==> src/rtl/vga_layer_mux.sv <==
// vga_layer_mux: priority compositor for a stack of video layers.
// Picks the highest-priority enabled layer (layer 0 wins), falls back to a
// background colour, and offers a background-only mode, a test-bar mode and
// a layer-index debug mode. Layer mask and mode are double-buffered: writes
// land in shadow registers and are copied to the active registers at frame start.
module vga_layer_mux #(
    parameter int LAYERS    = 4,
    parameter int BPC       = 2,
    parameter int BAR_SHIFT = 4
) (
    input  logic                      clk,
    input  logic                      reset,
    input  logic                      frame_start,
    input  logic                      visible,
    input  logic [LAYERS-1:0]         layer_en,
    input  logic [LAYERS*3*BPC-1:0]   layer_rgb,
    input  logic [3*BPC-1:0]          bg_rgb,
    input  logic                      cfg_we,
    input  logic [LAYERS-1:0]         cfg_mask,
    input  logic [1:0]                cfg_mode,
    output logic [3*BPC-1:0]          out_rgb,
    output logic                      out_visible,
    output logic [3:0]                out_layer,
    output logic                      cfg_pending
);

    localparam int W = 3 * BPC;

    typedef enum logic [1:0] {
        MODE_NORMAL  = 2'd0,
        MODE_BG_ONLY = 2'd1,
        MODE_BARS    = 2'd2,
        MODE_INDEX   = 2'd3
    } mode_e;

    logic [LAYERS-1:0] shadow_mask_q, shadow_mask_d;
    logic [1:0]        shadow_mode_q, shadow_mode_d;
    logic [LAYERS-1:0] active_mask_q, active_mask_d;
    logic [1:0]        active_mode_q, active_mode_d;
    logic              pending_q, pending_d;
    logic [10:0]       hcount_q, hcount_d;
    logic [W-1:0]      out_rgb_q, out_rgb_d;
    logic              out_visible_q, out_visible_d;
    logic [3:0]        out_layer_q, out_layer_d;

    logic              found;
    logic [3:0]        win_idx;
    logic [W-1:0]      win_rgb;
    logic [2:0]        bar;
    logic [W-1:0]      bar_rgb;
    logic [BPC-1:0]    idx_chan;

    // Shadow/active config: a write in the same cycle as frame_start goes
    // straight to the active registers and leaves nothing pending.
    always_comb begin
        shadow_mask_d = shadow_mask_q;
        shadow_mode_d = shadow_mode_q;
        active_mask_d = active_mask_q;
        active_mode_d = active_mode_q;
        pending_d     = pending_q;
        if (cfg_we) begin
            shadow_mask_d = cfg_mask;
            shadow_mode_d = cfg_mode;
            pending_d     = 1'b1;
        end
        if (frame_start) begin
            active_mask_d = cfg_we ? cfg_mask : shadow_mask_q;
            active_mode_d = cfg_we ? cfg_mode : shadow_mode_q;
            pending_d     = 1'b0;
        end
    end

    // Horizontal pixel counter: restarts on blanking, the pre-increment value labels the current pixel.
    always_comb begin
        hcount_d = visible ? hcount_q + 11'd1 : 11'd0;
    end

    // Priority search; scanning downward leaves the lowest enabled index as the winner.
    always_comb begin
        found   = 1'b0;
        win_idx = 4'(LAYERS);
        win_rgb = '0;
        for (int i = LAYERS - 1; i >= 0; i--) begin
            if (layer_en[i] && active_mask_q[i]) begin
                found   = 1'b1;
                win_idx = i[3:0];
                win_rgb = layer_rgb[i*W +: W];
            end
        end
    end

    // Test-bar colour from the bar number, and the winner index squeezed into one channel.
    always_comb begin
        bar     = hcount_q[BAR_SHIFT+2:BAR_SHIFT];
        bar_rgb = {{BPC{bar[2]}}, {BPC{bar[1]}}, {BPC{bar[0]}}};
        idx_chan = '0;
        for (int b = 0; b < BPC; b++) begin
            idx_chan[b] = (b < 4) ? win_idx[b % 4] : 1'b0;
        end
    end

    // Output selection by active mode; blanking forces black and the "no source" index.
    always_comb begin
        out_rgb_d     = '0;
        out_layer_d   = 4'hF;
        out_visible_d = visible;
        if (visible) begin
            case (mode_e'(active_mode_q))
                MODE_NORMAL: begin
                    out_rgb_d   = found ? win_rgb : bg_rgb;
                    out_layer_d = win_idx;
                end
                MODE_BG_ONLY: begin
                    out_rgb_d   = bg_rgb;
                    out_layer_d = 4'(LAYERS);
                end
                MODE_BARS: begin
                    out_rgb_d   = bar_rgb;
                    out_layer_d = 4'hF;
                end
                MODE_INDEX: begin
                    out_rgb_d   = found ? {3{idx_chan}} : '0;
                    out_layer_d = win_idx;
                end
                default: begin
                    out_rgb_d   = '0;
                    out_layer_d = 4'hF;
                end
            endcase
        end
    end

    // State registers; reset wins over any config write or frame start in the same cycle.
    always_ff @(posedge clk) begin
        if (reset) begin
            shadow_mask_q <= '1;
            shadow_mode_q <= 2'd0;
            active_mask_q <= '1;
            active_mode_q <= 2'd0;
            pending_q     <= 1'b0;
            hcount_q      <= 11'd0;
            out_rgb_q     <= '0;
            out_visible_q <= 1'b0;
            out_layer_q   <= 4'hF;
        end else begin
            shadow_mask_q <= shadow_mask_d;
            shadow_mode_q <= shadow_mode_d;
            active_mask_q <= active_mask_d;
            active_mode_q <= active_mode_d;
            pending_q     <= pending_d;
            hcount_q      <= hcount_d;
            out_rgb_q     <= out_rgb_d;
            out_visible_q <= out_visible_d;
            out_layer_q   <= out_layer_d;
        end
    end

    assign out_rgb     = out_rgb_q;
    assign out_visible = out_visible_q;
    assign out_layer   = out_layer_q;
    assign cfg_pending = pending_q;

endmodule
==> config.mk <==
export PLATFORM = ihp-sg13g2
export DESIGN_NAME = vga_layer_mux
export DESIGN_NICKNAME = d
export VERILOG_FILES = /design/src/rtl/vga_layer_mux.sv
export SDC_FILE = /design/constraint.sdc
export NUM_CORES = 1
export LEC_CHECK = 0
export ABC_AREA = 1
export BUFFER_PORTS_ARGS = -buffer_cell sg13g2_buf_4
export CAP_MARGIN = 5
export CORE_UTILIZATION = 55
export CTS_BUF_LIST = sg13g2_buf_2
export DETAILED_ROUTE_END_ITERATION = 6
export GPL_TIMING_DRIVEN = 0
export PLACE_DENSITY = 0.9
export SYNTH_ARGS = -nofsm -noshare
export SYNTH_HDL_FRONTEND = slang
export SYNTH_SLANG_ARGS = --single-unit
==> constraint.sdc <==
create_clock -name clk -period 2.1 [get_ports clk]
set_clock_uncertainty 0.1 [all_clocks]
set_input_delay 0.21 -clock clk [delete_from_list [all_inputs] [get_ports clk]]
set_output_delay 0.21 -clock clk [all_outputs]
set_load 0.1 [all_outputs]
; ---- Word-level counts from Yosys, hierarchy flattened
; Cells that the tools add are included.
[op_classes]
addsub = 1
eq_ne = 3
mux = 18
bitwise_logic = 1
reduce_logical = 8
[ops]
columns = operator, n
row1 = 6-bit 2-to-1 mux, 6
row2 = 6-bit case mux with 4 select lines, 1
row3 = 4-bit 2-to-1 mux, 4
row4 = 4-bit case mux with 3 select lines, 1
row5 = 11-bit by 1-bit adder with 11-bit output (second input constant), 1
row6 = 2-bit OR reduction, 3
row7 = 2-bit == test (second input constant), 2
row8 = 1-bit logical AND, 4
row9 = 1-bit 2-to-1 mux, 4
row10 = 3-bit 2-to-1 mux, 1
row11 = 2-bit by 1-bit == test with 1-bit output (second input constant), 1
row12 = 2-bit zero test, 1
row13 = 2-bit 2-to-1 mux, 1
row14 = 1-bit NOT, 1
[totals]
ff_bits = 35
inputBits = 45
out_inout_bits = 12
word_cells = 40

; ---- Longest topological paths before layout
; Gate-level depths: netlist of run 1.
[logic_depth]
depth_word = 7
ltp_mapped = 9
depth_no_buf = 8

; ---- Worst setup path after synthesis of run 1
; No wires, ideal clock.
[synth_path]
kind = input to register
from = input layer_en[2]
to = register out_rgb_q[1], in the netlist out_rgb[1]
setup_time_ps = 126
arrival_time_ps = 676
required_ps = 1874
path_slack_ps = 1198
path_stages = 9
path_buffers = 1
cell_sequence = nand2_2 -> buf_8 -> nor2b_1 -> nor2_1 -> nand2_1 -> nand2_1 -> nand2_1 -> nand2_1 -> a21oi_1
[synth_via]
elab_chain_len = 6
word_cells_on_any_way = 13
cone_classes = 12 x mux / 1 x reduce/logical
[synth_lines]
columns = element, line
row1 = start: declaration, 15  ; input logic [LAYERS-1:0] layer_en,
row2 = 1-bit logical AND *, 84  ; if (layer_en[i] && active_mask_q[i]) begin
row3 = 4-bit 2-to-1 mux (tied with other cells) (3 in series), 84
row4 = "6-bit 2-to-1 mux, on equally long branches", "122, 110"
row5 = 6-bit case mux with 4 select lines *, 108  ; case (mode_e'(active_mode_q))
row6 = end signal: assignment, 152  ; out_rgb_q <= out_rgb_d;
row7 = end: declaration, 42  ; logic [W-1:0] out_rgb_q, out_rgb_d;
; Every way passes the cells marked *; elsewhere a longest branch is shown, timed or not.
; A chain may end at the register's enable or synchronous reset.

; ---- Worst setup path after layout of run 1
[layout_path]
from = register active_mask_q[2]
to = register out_rgb_q[1], in the netlist out_rgb[1]
[layout_via]
elab_chain_len = 6
word_cells_on_any_way = 13
cone_classes = 12 x mux / 1 x reduce/logical
[layout_lines]
columns = element, line
row1 = start: declaration, 38  ; logic [LAYERS-1:0] active_mask_q, active_mask_d;
row2 = start signal: assignment, 148  ; active_mask_q <= active_mask_d;
row3 = 1-bit logical AND *, 84
row4 = 4-bit 2-to-1 mux (tied with other cells) (3 in series), 84
row5 = "6-bit 2-to-1 mux, on equally long branches", "122, 110"
row6 = 6-bit case mux with 4 select lines *, 108
; Marked as above.

==> run summary, run 1 <==
The tools report the number of resized instances in the post-cts repair step as 0. The I/O pin total is 57, and the number of antenna cells inserted is 0. Kind of cell adding the most delay to the critical path: simple AND/OR/NAND/NOR gates.

Relative to the synthesized area, the layout overhead comes to 37.5%. The count of cells in the finished layout, fillers not included, comes to 315. STA puts the critical path data arrival time at 1.23 ns. Entering global routing, the biggest net connects 9 pins. Setup repair after global routing left no endpoint under its margin. Mux contribution to synthesized area: 0.00593. Number of pins exceeding their max-slew limit in the final report: 0.

Measured along the y axis, the die boundary spans 110 um. The tools report the number of standard cells after synthesis as 215. Adding up every negative setup slack in the final design gives 0 ns. Across all setup checks in the final design, the least slack found is 0.864 ns.

Residual DRC count: 0. The critical path goes through nand2_2 > buf_8 > buf_1 > nor2b_1 > nor2_1 > nand2_1 > nand2_1 > nand2_1 > nand2_1 > a21oi_1. The number of global-route vias before repair came out at 1615.

Counting stages on the worst path, the most repeated cell is sg13g2_nand2_1. The run gives 21 as the number of library cell types mapped by synthesis. The dominant combinational cell family by area after synthesis was simple AND/OR/NAND/NOR gates. Sum of buffers and inverters on the critical path: 2.

The run gives 5.75 mV as the maximum vdd drop. The startpoint type of the worst setup path was a flip-flop. The largest single stage delay on the critical path is 0.21 ns. After clock tree synthesis, the setup repair step added 0 buffers. Final critical-path required period: 1.24 ns. TritonCTS built the clock tree. Highest clock rate: 0.809 GHz. After clock tree synthesis, the flow added hold-fix buffers numbering 0. Summed over all cells, the static leakage comes to 91.4 nW. The count of nets left with antenna violations once routing finished came out at 0. Number of buffers inserted during clock tree synthesis: 9. Critical setup path kind: flip-flop to flip-flop. The sequential area share after synthesis is 0.497, and the count of endpoints failing hold in the final timing report is 0.

The ratio of final minimum period to clock period is 0.589. The overall power after layout is 0.00127 W, and the full die area is 0.0120 mm2. The detailed-routing iteration count for the pre-antenna-repair pass is 4, and the clock-pin slew reported for the worst setup and hold paths after clock tree synthesis is 0.05 ns. The tree built by TritonCTS fans out to 31 sinks. The horizontal die dimension works out to 110 um.

Counting flops and latches in the post-synthesis netlist gives 31. Setup violations remaining at the end of the flow were counted as 0. The first global-routing pass estimated 9580 um of wire. The DRC marker count from the first detailed-route iteration is 101. The headroom to the max-slew limit is 0.899, and the number of placed instances, taps included is 305.

For the sum of overflow across all layers after global routing, the log shows 0. Power density of the placed cells: 303 mW/mm2. The final cell utilization of the core is 0.792. The via count of the routed design is 1554.

In this run the number of H-tree levels came out at 3. The max-fanout violation count is 0, and the transition time at the pin with the least slew margin is 0.254 ns. At the end of routability-driven placement, the weighted congestion stood at 0.525. The flow inserted 0 tap cells. The fraction of the mapped netlist area in simple logic gates is 0.342.

Along the worst path, the maximum fanout reaches 8. The floorplan core area was 0.00531 mm2. At the placement stage, the worst setup path has a slack of 0.802 ns. In this run the worst hold path is classified as primary input to flip-flop. The worst setup path is captured at a flip-flop. Summed over all layers, the routed wires come to 5830 um.

The number of antenna violations at the first check in global routing is 0. The run finished with clean final reports. Post-synthesis share of cell area spent on xor and xnor gates: 0. Share of layout cells above drive strength 1: 0.279. The area fraction in compound gates after synthesis was 0.0918; the detailed placer's ending HPWL was 4920 um.

The post-detailed-route wirelength per cell was 18.5 um. At the end of the flow, the number of nets in the layout was 361. In the routed layout, each cell is associated on average with a via count of 4.93. The clock latency at the later pin of the worst-skew pair came out at 0.22 ns. The floorplan row count was 19; the number of I/O port buffers was 56. The run gives 0.0719 as the global-route usage over all layers. The clock passes through at most 2 buffers. For flop-to-flop paths, the worst setup slack is 0.86 ns. The netlist area before placement is 0.00306 mm2, and the count of synthesis-stage warnings from yosys is 1. The data required time of the critical path was 2.10 ns. The tools report the effective utilization at floorplan as 0.576. The cell sitting at the root of the clock tree is a sg13g2_buf_2. A synthesized cell averages 14.2 um2.

For the number of violations of the max-capacitance limit, the log shows 0. The slowest cell on the critical path was sg13g2_dfrbpq_1.
cell usage after synthesis:
cell	instances	share of area
sg13g2_a21oi_1	14	0.042
sg13g2_inv_2	3	0.0071
sg13g2_nor2b_2	4	0.017
sg13g2_dfrbpq_1	31	0.50
sg13g2_or3_1	1	0.0042
sg13g2_nor3_2	1	0.0053
sg13g2_inv_1	25	0.044
sg13g2_nand2_2	9	0.032
sg13g2_nor2_1	21	0.050
sg13g2_nand2b_1	1	0.0030
sg13g2_nor3_1	10	0.030
sg13g2_nor2_2	5	0.018
sg13g2_buf_8	1	0.0077
sg13g2_nand2_1	46	0.11
sg13g2_tiehi	1	0.0024
sg13g2_o21ai_1	5	0.015
sg13g2_nor2b_1	15	0.044
sg13g2_buf_1	1	0.0024
sg13g2_mux2_1	1	0.0059
sg13g2_nand3_1	10	0.030
sg13g2_a22oi_1	10	0.035
flip-flops by register name (all words and copies together) (netlist names):
name	cells
active_mask_q	4
out_visible	1
shadow_mode_q	2
hcount_q	7
out_rgb	6
out_layer	4
shadow_mask_q	4
active_mode_q	2
cfg_pending	1
worst register-to-register path, stage delays in order (launching register included):
cell and delay (ns):
sg13g2_dfrbpq_1 0.21, sg13g2_nand2_2 0.11, sg13g2_buf_8 0.10, sg13g2_buf_1 0.14
sg13g2_nor2b_1 0.09, sg13g2_nor2_1 0.05, sg13g2_nand2_1 0.04, sg13g2_nand2_1 0.08
sg13g2_nand2_1 0.05, sg13g2_nand2_1 0.06, sg13g2_a21oi_1 0.08
per-layer routing:
layer   up-vias  track usage  wire length [um]
Metal3       34       0.0992              2320
Metal2      639        0.201              3360
Metal5        -            0                 0
Metal1      881            -                 -
Metal4        0      0.00120               149
worst paths after layout:
check / from / to / cells after the start
worst max-delay path: active_mask_q[2] / out_rgb[1] / 10
worst min-delay path: reset / shadow_mode_q[1] / 2
worst max register to register: active_mask_q[2] / out_rgb[1] / 10
worst min register to register: hcount_q[0] / hcount_q[0] / 1
placed cells by master, fill, tap and decap left out, drive strengths merged, types with 10 or more instances in the layout:
master and count:
buf 71, inv 29, tiehi 31, nor3 11, nand2 55, dfrbpq 31
nand3 10, a21oi 14, a22oi 10, nor2 26, nor2b 19
final cells by class:
type                       instances  area (um2)
buffer                             2        30.8
timing repair buffer              60         842
clock inverter                     1        5.44
tie                               31         225
multi-input combinational        153        1340
sequential                        31        1520
inverter                          28         158
fill                             266        1100
clock buffer                       9        81.6
metrics by stage:
stage / instance area, um2 / hold WS [ns]
after detailed placement: 4120 / 0.179
after CTS: 4210 / 0.0317
final: 4210 / 0.0444
after global placement: 4090 / 0.173
after global routing: 4210 / 0.0183
after floorplan: 3280 / 0.158
power breakdown:
| part | switching (W) | internal, W |
|---|---|---|
| sequential | 0.00000988 | 0.000818 |
| combinational | 0.000142 | 0.0000970 |
| clock | 0.000121 | 0.0000851 |
cells by family after synthesis:
group                  count (synthesis)
multiplexers                           1
buffers and inverters                 30
flip-flops                            31
other                                  1
AND/OR/NAND/NOR                      123
AO/OA/AOI/OAI                         29
Power figures use the tool's default switching activity.
==> inputs of run 2 (changes only) <==
--- a/config.mk
+++ b/config.mk
@@ -8,11 +8,11 @@
 export ABC_AREA = 1
 export BUFFER_PORTS_ARGS = -buffer_cell sg13g2_buf_4
 export CAP_MARGIN = 5
-export CORE_UTILIZATION = 55
+export CORE_UTILIZATION = 53
 export CTS_BUF_LIST = sg13g2_buf_2
 export DETAILED_ROUTE_END_ITERATION = 6
 export GPL_TIMING_DRIVEN = 0
-export PLACE_DENSITY = 0.9
+export PLACE_DENSITY = 0.88
 export SYNTH_ARGS = -nofsm -noshare
 export SYNTH_HDL_FRONTEND = slang
 export SYNTH_SLANG_ARGS = --single-unit
==> constraint.sdc (replaced) <==
create_clock -name clk -period 1.2 [get_ports clk]
set_clock_uncertainty 0.1 [all_clocks]
set_input_delay 0.12 -clock clk [delete_from_list [all_inputs] [get_ports clk]]
set_output_delay 0.12 -clock clk [all_outputs]
set_load 0.1 [all_outputs]
==> run 2 against run 1 <==
First-iteration DRC count down 6.9%. Largest cell class unchanged. Design area up 3.6%. Power up 77%. Sequential share of layout area down 1.2 points. Critical path depth down 3. Via count up 3.3%. Clock power up 76%. Global-route usage up 0.26 points. Die area up 2.6%. Largest power group unchanged. Non-clock buffer count up 13. Combinational power up 86%. Sequential power up 75%.
==> run summary, run 2 (synthesis results as in run 1) <==
The floorplan core area is 0.00541 mm2 (was 0.00531 mm2), and the cell depth of the worst flop-to-flop path is 10 (unchanged). The sink count of the clock tree was 31 (unchanged); the effective utilization at floorplan was 0.565 (was 0.576). The tools report the number of antenna cells inserted as 0 (unchanged). Most frequent cells in the layout: 56 x sg13g2_buf_4, 45 x sg13g2_nand2_1, 31 x sg13g2_tiehi, 30 x sg13g2_dfrbpq_1, 26 x sg13g2_inv_1 (was 56 x sg13g2_buf_4, 46 x sg13g2_nand2_1, 31 x sg13g2_dfrbpq_1, 31 x sg13g2_tiehi, 26 x sg13g2_inv_1). The global-route usage over all layers is 0.0746 (was 0.0719), and the number of global-route vias before repair is 1609 (was 1615). The post-layout net count was 374 (was 361). The post-detailed-route wirelength per cell was 19.5 um (was 18.5 um). The critical setup path kind is primary input to flip-flop (was flip-flop to flip-flop). For the post-layout instance count excluding filler cells, the log shows 328 (was 315). Maximum vdd drop: 10.8 mV (was 5.75 mV).

The kind of path behind the tightest hold check was primary input to flip-flop (unchanged). Routed length on Metal4: 228 um (was 149 um). TritonCTS built the clock tree. The leakage power of the design is 96.7 nW (was 91.4 nW). The tools report the clock root buffer as sg13g2_buf_2 (unchanged). The max-fanout violation count is 0 (unchanged). The length of routed Metal3 wiring is 2470 um (was 2320 um). The overall power after layout was 0.00226 W (was 0.00127 W). The detailed placer's ending HPWL came out at 5090 um (was 4920 um). Register ranked first by flip-flop count: hcount_q (unchanged).

The tools report the data required time of the critical path as 1.19 ns (was 2.10 ns). For the number of violations of the max-capacitance limit, the log shows 0 (unchanged). The via count of the routed design is 1606 (was 1554), and the final critical-path required period is 1.14 ns. The power density of the placed cells was 518 mW/mm2 (was 303 mW/mm2); the setup slack of the most critical reg-to-reg path was 0.07 ns (was 0.86 ns).

The tools report the count of H-tree levels built during CTS as 3 (unchanged). Endpoint of the worst register-to-register path: out_rgb[1] (unchanged). The number of pins exceeding their max-slew limit in the final report is 0 (unchanged). The number of buffers inserted during clock tree synthesis is 9 (unchanged), and the transition time at the pin with the least slew margin is 0.232 ns (was 0.254 ns). The floorplan row count was 19 (unchanged). The tools report the DRC marker count from the first detailed-route iteration as 94 (was 101). The number of antenna violations at the first check in global routing is 0 (unchanged), and the ratio of final minimum period to clock period is 0.948.

The post-detailed-route count of antenna-violating nets was 0 (unchanged). The startpoint type of the worst setup path is a primary input (was a flip-flop). The wire length of the first global-routing pass was 9990 um (was 9580 um); the wire length after detailed routing was 6390 um (was 5830 um). Horizontal die dimension: 111 um (was 110 um). The peak fanout along the critical path was 8 (unchanged).

The most common cell after layout, fill and taps aside was sg13g2_buf_4 (unchanged). Startpoint of the most critical register-to-register path: active_mask_q[2] (unchanged). The number of I/O port buffers was 56 (unchanged). The run gives 4 (unchanged) as the detailed-routing iteration count for the pre-antenna-repair pass. The run gives 2 (unchanged) as the number of buffers on the longest clock path.

The clock latency at the later pin of the worst-skew pair was 0.22 ns (about the same). The signed area change from the synthesized netlist to the final layout works out to 42.5% (was 37.5%). The capture point of the worst path was hcount_q[3] (was out_rgb[1]).

The I/O pin total is 57 (unchanged), and the signal arrival time at the worst endpoint is 1.12 ns (was 1.23 ns). For the pin count of the biggest net entering global routing, the log shows 9 (unchanged). The tools report the Metal2 routed wirelength after detailed routing as 3690 um (was 3360 um). The highest clock rate was 0.879 GHz. The clock-pin slew reported for the worst setup and hold paths after clock tree synthesis is 0.05 ns (about the same), and the final setup violation count is 0 (unchanged). Type of element capturing the critical path: a flip-flop (unchanged). The share of layout cells above drive strength 1 was 0.284 (was 0.279).

The full die area is 0.0123 mm2 (was 0.0120 mm2), and the number of flip-flops in the largest register is 7 (unchanged). The tools report the inserted tap cell count as 0 (unchanged). The critical path startpoint is reset (was active_mask_q[2]).

The highest routing layer actually used was Metal4 (unchanged). Residual DRC count: 0 (unchanged). The run finished with clean final reports. The die span in y is 111 um (was 110 um), and the post-detailed-route via-to-cell ratio is 4.90 (was 4.93). The count of endpoints failing hold in the final timing report came out at 0 (unchanged).

Number of placed instances, taps included: 305 (unchanged). For the sum of overflow across all layers after global routing, the log shows 0 (unchanged). Headroom to the max-slew limit: 0.907 (was 0.899). The tools report the last weighted congestion value of the routability-driven placer as 0.516 (was 0.525).
## run 2: changes by cell type in the layout (fill, tap and decap cells not counted), sizes merged
| cell | previous run | this run |
|---|---|---|
| buf | 71 | 79 |
| dlygate4sd3 | 0 | 5 |
## run 2: timing repair
item / CTS / global route
hold endpoints to repair: 6 / 1
gates resized for setup: 1 / 4
hold buffers: 4 / 1
pin swaps: 0 / 2
setup buffers: 0 / 8
setup endpoints to repair: 1 / 7
## run 2: area by class of cell
| class | instances | area, um2 |
|---|---|---|
| plain buffers | 2 | 30.8 |
| clock buffers | 9 | 81.6 |
| clock inverters | 1 | 5.44 |
| fillers | 234 | 1050 |
| inverters | 28 | 158 |
| multi-input cells | 153 | 1350 |
| flip-flops and latches | 31 | 1520 |
| tie cells | 31 | 225 |
| repair buffers | 73 | 985 |
## run 2: critical path: stages
cell and delay, ns:
sg13g2_dlygate4sd3_1 0.37, sg13g2_buf_4 0.08, sg13g2_inv_2 0.07, sg13g2_nand2_2 0.10, sg13g2_buf_1 0.10, sg13g2_buf_1 0.15
sg13g2_nor3_1 0.13
## run 2: worst min-delay path by stage
stage,start,slack (ns),end,cells past startpoint
floorplan,reset,0.09,shadow_mode_q[1],1
global placement,hcount_q[0],0.17,hcount_q[0],1
detailed placement,hcount_q[0],0.17,hcount_q[0],1
CTS,cfg_mask[1],0.01,shadow_mask_q[1],3
global route,cfg_mask[1],-0.0004,shadow_mask_q[1],3
finish,cfg_mask[1],0.02,shadow_mask_q[1],3
## run 2: metrics by stage
step                      setup TNS, ns   util  worst slack, ns  hold slack [ns]  area, um2
after floorplan                       0      -            0.314           0.0872       3280
after global placement                0  0.756            0.187            0.173       4090
after detailed placement              0  0.761          0.00392            0.172       4120
after CTS                             0  0.789           0.0206          0.00955       4270
after global routing            -0.0133  0.805          -0.0119        -0.000410       4360
final                                 0  0.805           0.0628           0.0203       4360
## run 2: layer usage
| metal | track usage | vias to the layer above |
|---|---|---|
| Metal4 | 0 | 0 |
| Metal5 | 0 | - |
| Metal3 | 0.105 | 43 |
| Metal2 | 0.207 | 658 |
| Metal1 | - | 905 |
## run 2: report_power, final
group / internal [W] / switching (W)
clock: 0.000149 / 0.000216
sequential: 0.00143 / 0.0000181
combinational: 0.000186 / 0.000258
==> inputs of run 3 (changes only) <==
==> constraint.sdc (replaced) <==
create_clock -name clk -period 1.2 [get_ports clk]
set_clock_uncertainty 0.1 [all_clocks]
set_input_delay 0.18 -clock clk [delete_from_list [all_inputs] [get_ports clk]]
set_output_delay 0.18 -clock clk [all_outputs]
set_load 0.1 [all_outputs]
==> run 3 against run 2 <==
Via count down 1.0%. Fmax up 0.83%. Combinational power down 3%. Final cell count down 2.7%. Critical path depth up 3. Hold slack better by 0.0063 ns.
==> run summary, run 3 (synthesis results as in run 1) <==
The logs give 319 (was 328) for the post-layout instance count excluding filler cells and 0.00541 mm2 (unchanged) for the floorplan core area. The number of I/O port buffers works out to 56 (unchanged). The clock-pin slew reported for the worst setup and hold paths after clock tree synthesis works out to 0.05 ns (about the same). The tools report the leakage power of the design as 100 nW (was 96.7 nW).

The logs give 5090 um (unchanged) for the detailed placer's ending HPWL and 0.22 ns (about the same) for the clock latency at the later pin of the worst-skew pair. The logs give 0.887 GHz (was 0.879 GHz) for the highest clock rate and 0 (unchanged) for the inserted tap cell count. The transition time at the pin with the least slew margin works out to 0.232 ns (about the same). Share of total power consumed by net switching: 0.217 (was 0.218). The last weighted congestion value of the routability-driven placer came out at 0.516 (unchanged). Most frequent cells in the layout: 56 x sg13g2_buf_4, 45 x sg13g2_nand2_1, 31 x sg13g2_tiehi, 30 x sg13g2_dfrbpq_1, 26 x sg13g2_inv_1 (unchanged).

The logs give 3 (unchanged) for the count of H-tree levels built during CTS and 0 (unchanged) for the number of pins exceeding their max-slew limit in the final report. The logs give 365 (was 374) for the post-layout net count and 0.162 (about the same) for the clock power share. For the pin count of the biggest net entering global routing, the log shows 9 (unchanged). For the via count of the routed design, the log shows 1590 (was 1606).

The power density of the placed cells was 528 mW/mm2 (was 518 mW/mm2). The run gives 57 (unchanged) as the I/O pin total. The run finished with clean final reports. The area after detailed placement came out at 0.00412 mm2 (unchanged). The type of element capturing the critical path is a flip-flop (unchanged). Slowest cell on the critical path: sg13g2_dfrbpq_2 (was sg13g2_dlygate4sd3_1). Most common cell after layout, fill and taps aside: sg13g2_buf_4 (unchanged).

The tools report the effective utilization at floorplan as 0.565 (unchanged). The final critical-path required period is 1.13 ns (was 1.14 ns), and the detailed-routing iteration count for the pre-antenna-repair pass is 4 (unchanged). The data required time of the critical path is 1.19 ns (about the same), and the number of buffers on the longest clock path is 2 (unchanged). The die span in y is 111 um (unchanged), and the horizontal die dimension is 111 um (unchanged). The run gives 31 (unchanged) as the sink count of the clock tree. The signal arrival time at the worst endpoint came out at 1.12 ns (about the same). The count of endpoints failing hold in the final timing report was 0 (unchanged).

The critical setup path kind was flip-flop to flip-flop (was primary input to flip-flop). The maximum vdd drop is 10.5 mV (was 10.8 mV). The kind of path behind the tightest hold check is primary input to flip-flop (unchanged).

The run gives 9 (unchanged) as the number of buffers inserted during clock tree synthesis. The logs give 0 (unchanged) for the number of violations of the max-capacitance limit and 19 (unchanged) for the floorplan row count. The DRC marker count from the first detailed-route iteration was 64 (was 94); the number of global-route vias before repair was 1591 (was 1609). The headroom to the max-slew limit is 0.908 (was 0.907). The run gives -0.0356 ns (was 0.00392 ns) as the post-placement setup slack. Endpoint of the worst register-to-register path: out_rgb[1] (unchanged).

Peak fanout along the critical path: 8 (unchanged). The combinational share of power is 0.192 (was 0.196). Startpoint of the most critical register-to-register path: active_mask_q[2] (unchanged). The signed area change from the synthesized netlist to the final layout was 39.1% (was 42.5%). The run gives 0.07 ns (about the same) as the setup slack of the most critical reg-to-reg path.

The share of layout cells above drive strength 1 works out to 0.292 (was 0.284). The sum of overflow across all layers after global routing is 0 (unchanged), and the post-detailed-route count of antenna-violating nets is 0 (unchanged). For the global-route usage over all layers, the log shows 0.0730 (was 0.0746).

Post-detailed-route via-to-cell ratio: 4.98 (was 4.90). The register ranked first by flip-flop count is hcount_q (unchanged). The post-route cell area was 0.00426 mm2 (was 0.00436 mm2); the final cell utilization of the core was 0.786 (was 0.805). For the net switching power of the design, the log shows 0.000488 W (was 0.000492 W). The critical path startpoint is active_mask_q[2] (was reset). Cell repeated most along the worst path: sg13g2_nand2_1 (was sg13g2_buf_1). The final total negative setup slack is 0 ns (unchanged), and the cell depth of the worst flop-to-flop path is 10 (unchanged). The tools report the cell internal power dissipation as 0.00176 W (was 0.00177 W). The number of antenna cells inserted came out at 0 (unchanged). The ratio of final minimum period to clock period is 0.940 (was 0.948), and the part of the total power dissipated in sequential elements is 0.646 (was 0.642). The final setup violation count is 0 (unchanged). The startpoint type of the worst setup path was a flip-flop (was a primary input).

The longest individual stage delay on the worst path is 0.21 ns (was 0.37 ns). The capture point of the worst path is out_rgb[1] (was hcount_q[3]). Final setup slack of the worst path: 0.0722 ns (was 0.0628 ns).

The residual DRC count was 0 (unchanged). The number of antenna violations at the first check in global routing is 0 (unchanged), and the wire length after detailed routing is 6220 um (was 6390 um). For the wire length of the first global-routing pass, the log shows 9810 um (was 9990 um). The max-fanout violation count is 0 (unchanged). The clock root buffer is sg13g2_buf_2 (unchanged). The post-detailed-route wirelength per cell was 19.5 um (about the same). The full die area is 0.0123 mm2 (unchanged). TritonCTS built the clock tree. The number of flip-flops in the largest register is 7 (unchanged). For the number of placed instances, taps included, the log shows 305 (unchanged). List of cells traversed by the critical path: nand2_2 > buf_8 > buf_2 > nor2b_1 > nor2_1 > nand2_1 > nand2_2 > nand2_1 > nand2_1 > a21oi_1 (was dlygate4sd3_1 > buf_4 > inv_2 > nand2_2 > buf_1 > buf_1 > nor3_1).
==> run 3: cell count changes in the layout (fill, tap and decap cells not counted), sizes merged <==
cell         change
dlygate4sd3      -4
buf              -5
==> run 3: metrics by stage <==
stage	hold slack (ns)	total power [W]
6_report	0.0266	0.00225
5_1_grt	0.00641	0.00234
4_1_cts	0.00230	0.00224
3_5_place_dp	0.172	0.00188
3_3_place_gp	0.173	0.00187
2_1_floorplan	0.147	0.00172
==> run 3: critical path, delay by kind of cell (launching register included) <==
family / cells / cell delay [ns]
AOI/OAI and AO/OA: 1 / 0.07
buffers and inverters: 2 / 0.22
DFF: 1 / 0.21
and+or+nand+nor: 7 / 0.40
==> run 3: worst min-delay path by stage <==
stage,cells after the start,slack [ns],to,startpoint
CTS,2,0.002,shadow_mode_q[1],reset
global route,2,0.006,active_mask_q[0],frame_start
finish,2,0.03,active_mask_q[0],frame_start
global placement,1,0.17,hcount_q[0],hcount_q[0]
detailed placement,1,0.17,hcount_q[0],hcount_q[0]
floorplan,1,0.15,shadow_mode_q[1],reset
==> run 3: final cells by class <==
type                       count  area (um2)
timing repair buffer          64         884
fill                         244        1160
clock buffer                   9        81.6
multi-input combinational    153        1350
buffer                         2        30.8
inverter                      28         158
sequential                    31        1520
clock inverter                 1        5.44
tie                           31         225
==> run 3: routing by layer <==
layer	vias to the layer above	track usage	part of all wire	wire [um]
Metal1	886	-	-	-
Metal2	661	0.200	0.58	3590
Metal3	39	0.104	0.40	2460
Metal4	4	0	0.027	165
Metal5	-	0	0.00097	6
==> run 3: power by group through the flow <==
stage               clock (W)  sequential (W)  combinational, W
CTS                  0.000375         0.00145          0.000420
global placement            0         0.00147          0.000406
finish               0.000364         0.00145          0.000431
detailed placement          0         0.00147          0.000417
floorplan                   0         0.00155          0.000168
global route         0.000419         0.00145          0.000468
==> run 3: timing repair <==
item	CTS	global route
setup buffers	0	3
gates resized for setup	1	4
gates cloned	0	0
hold endpoints to repair	0	1
pin swaps	0	1
setup endpoints to repair	1	6
hold buffers	0	1
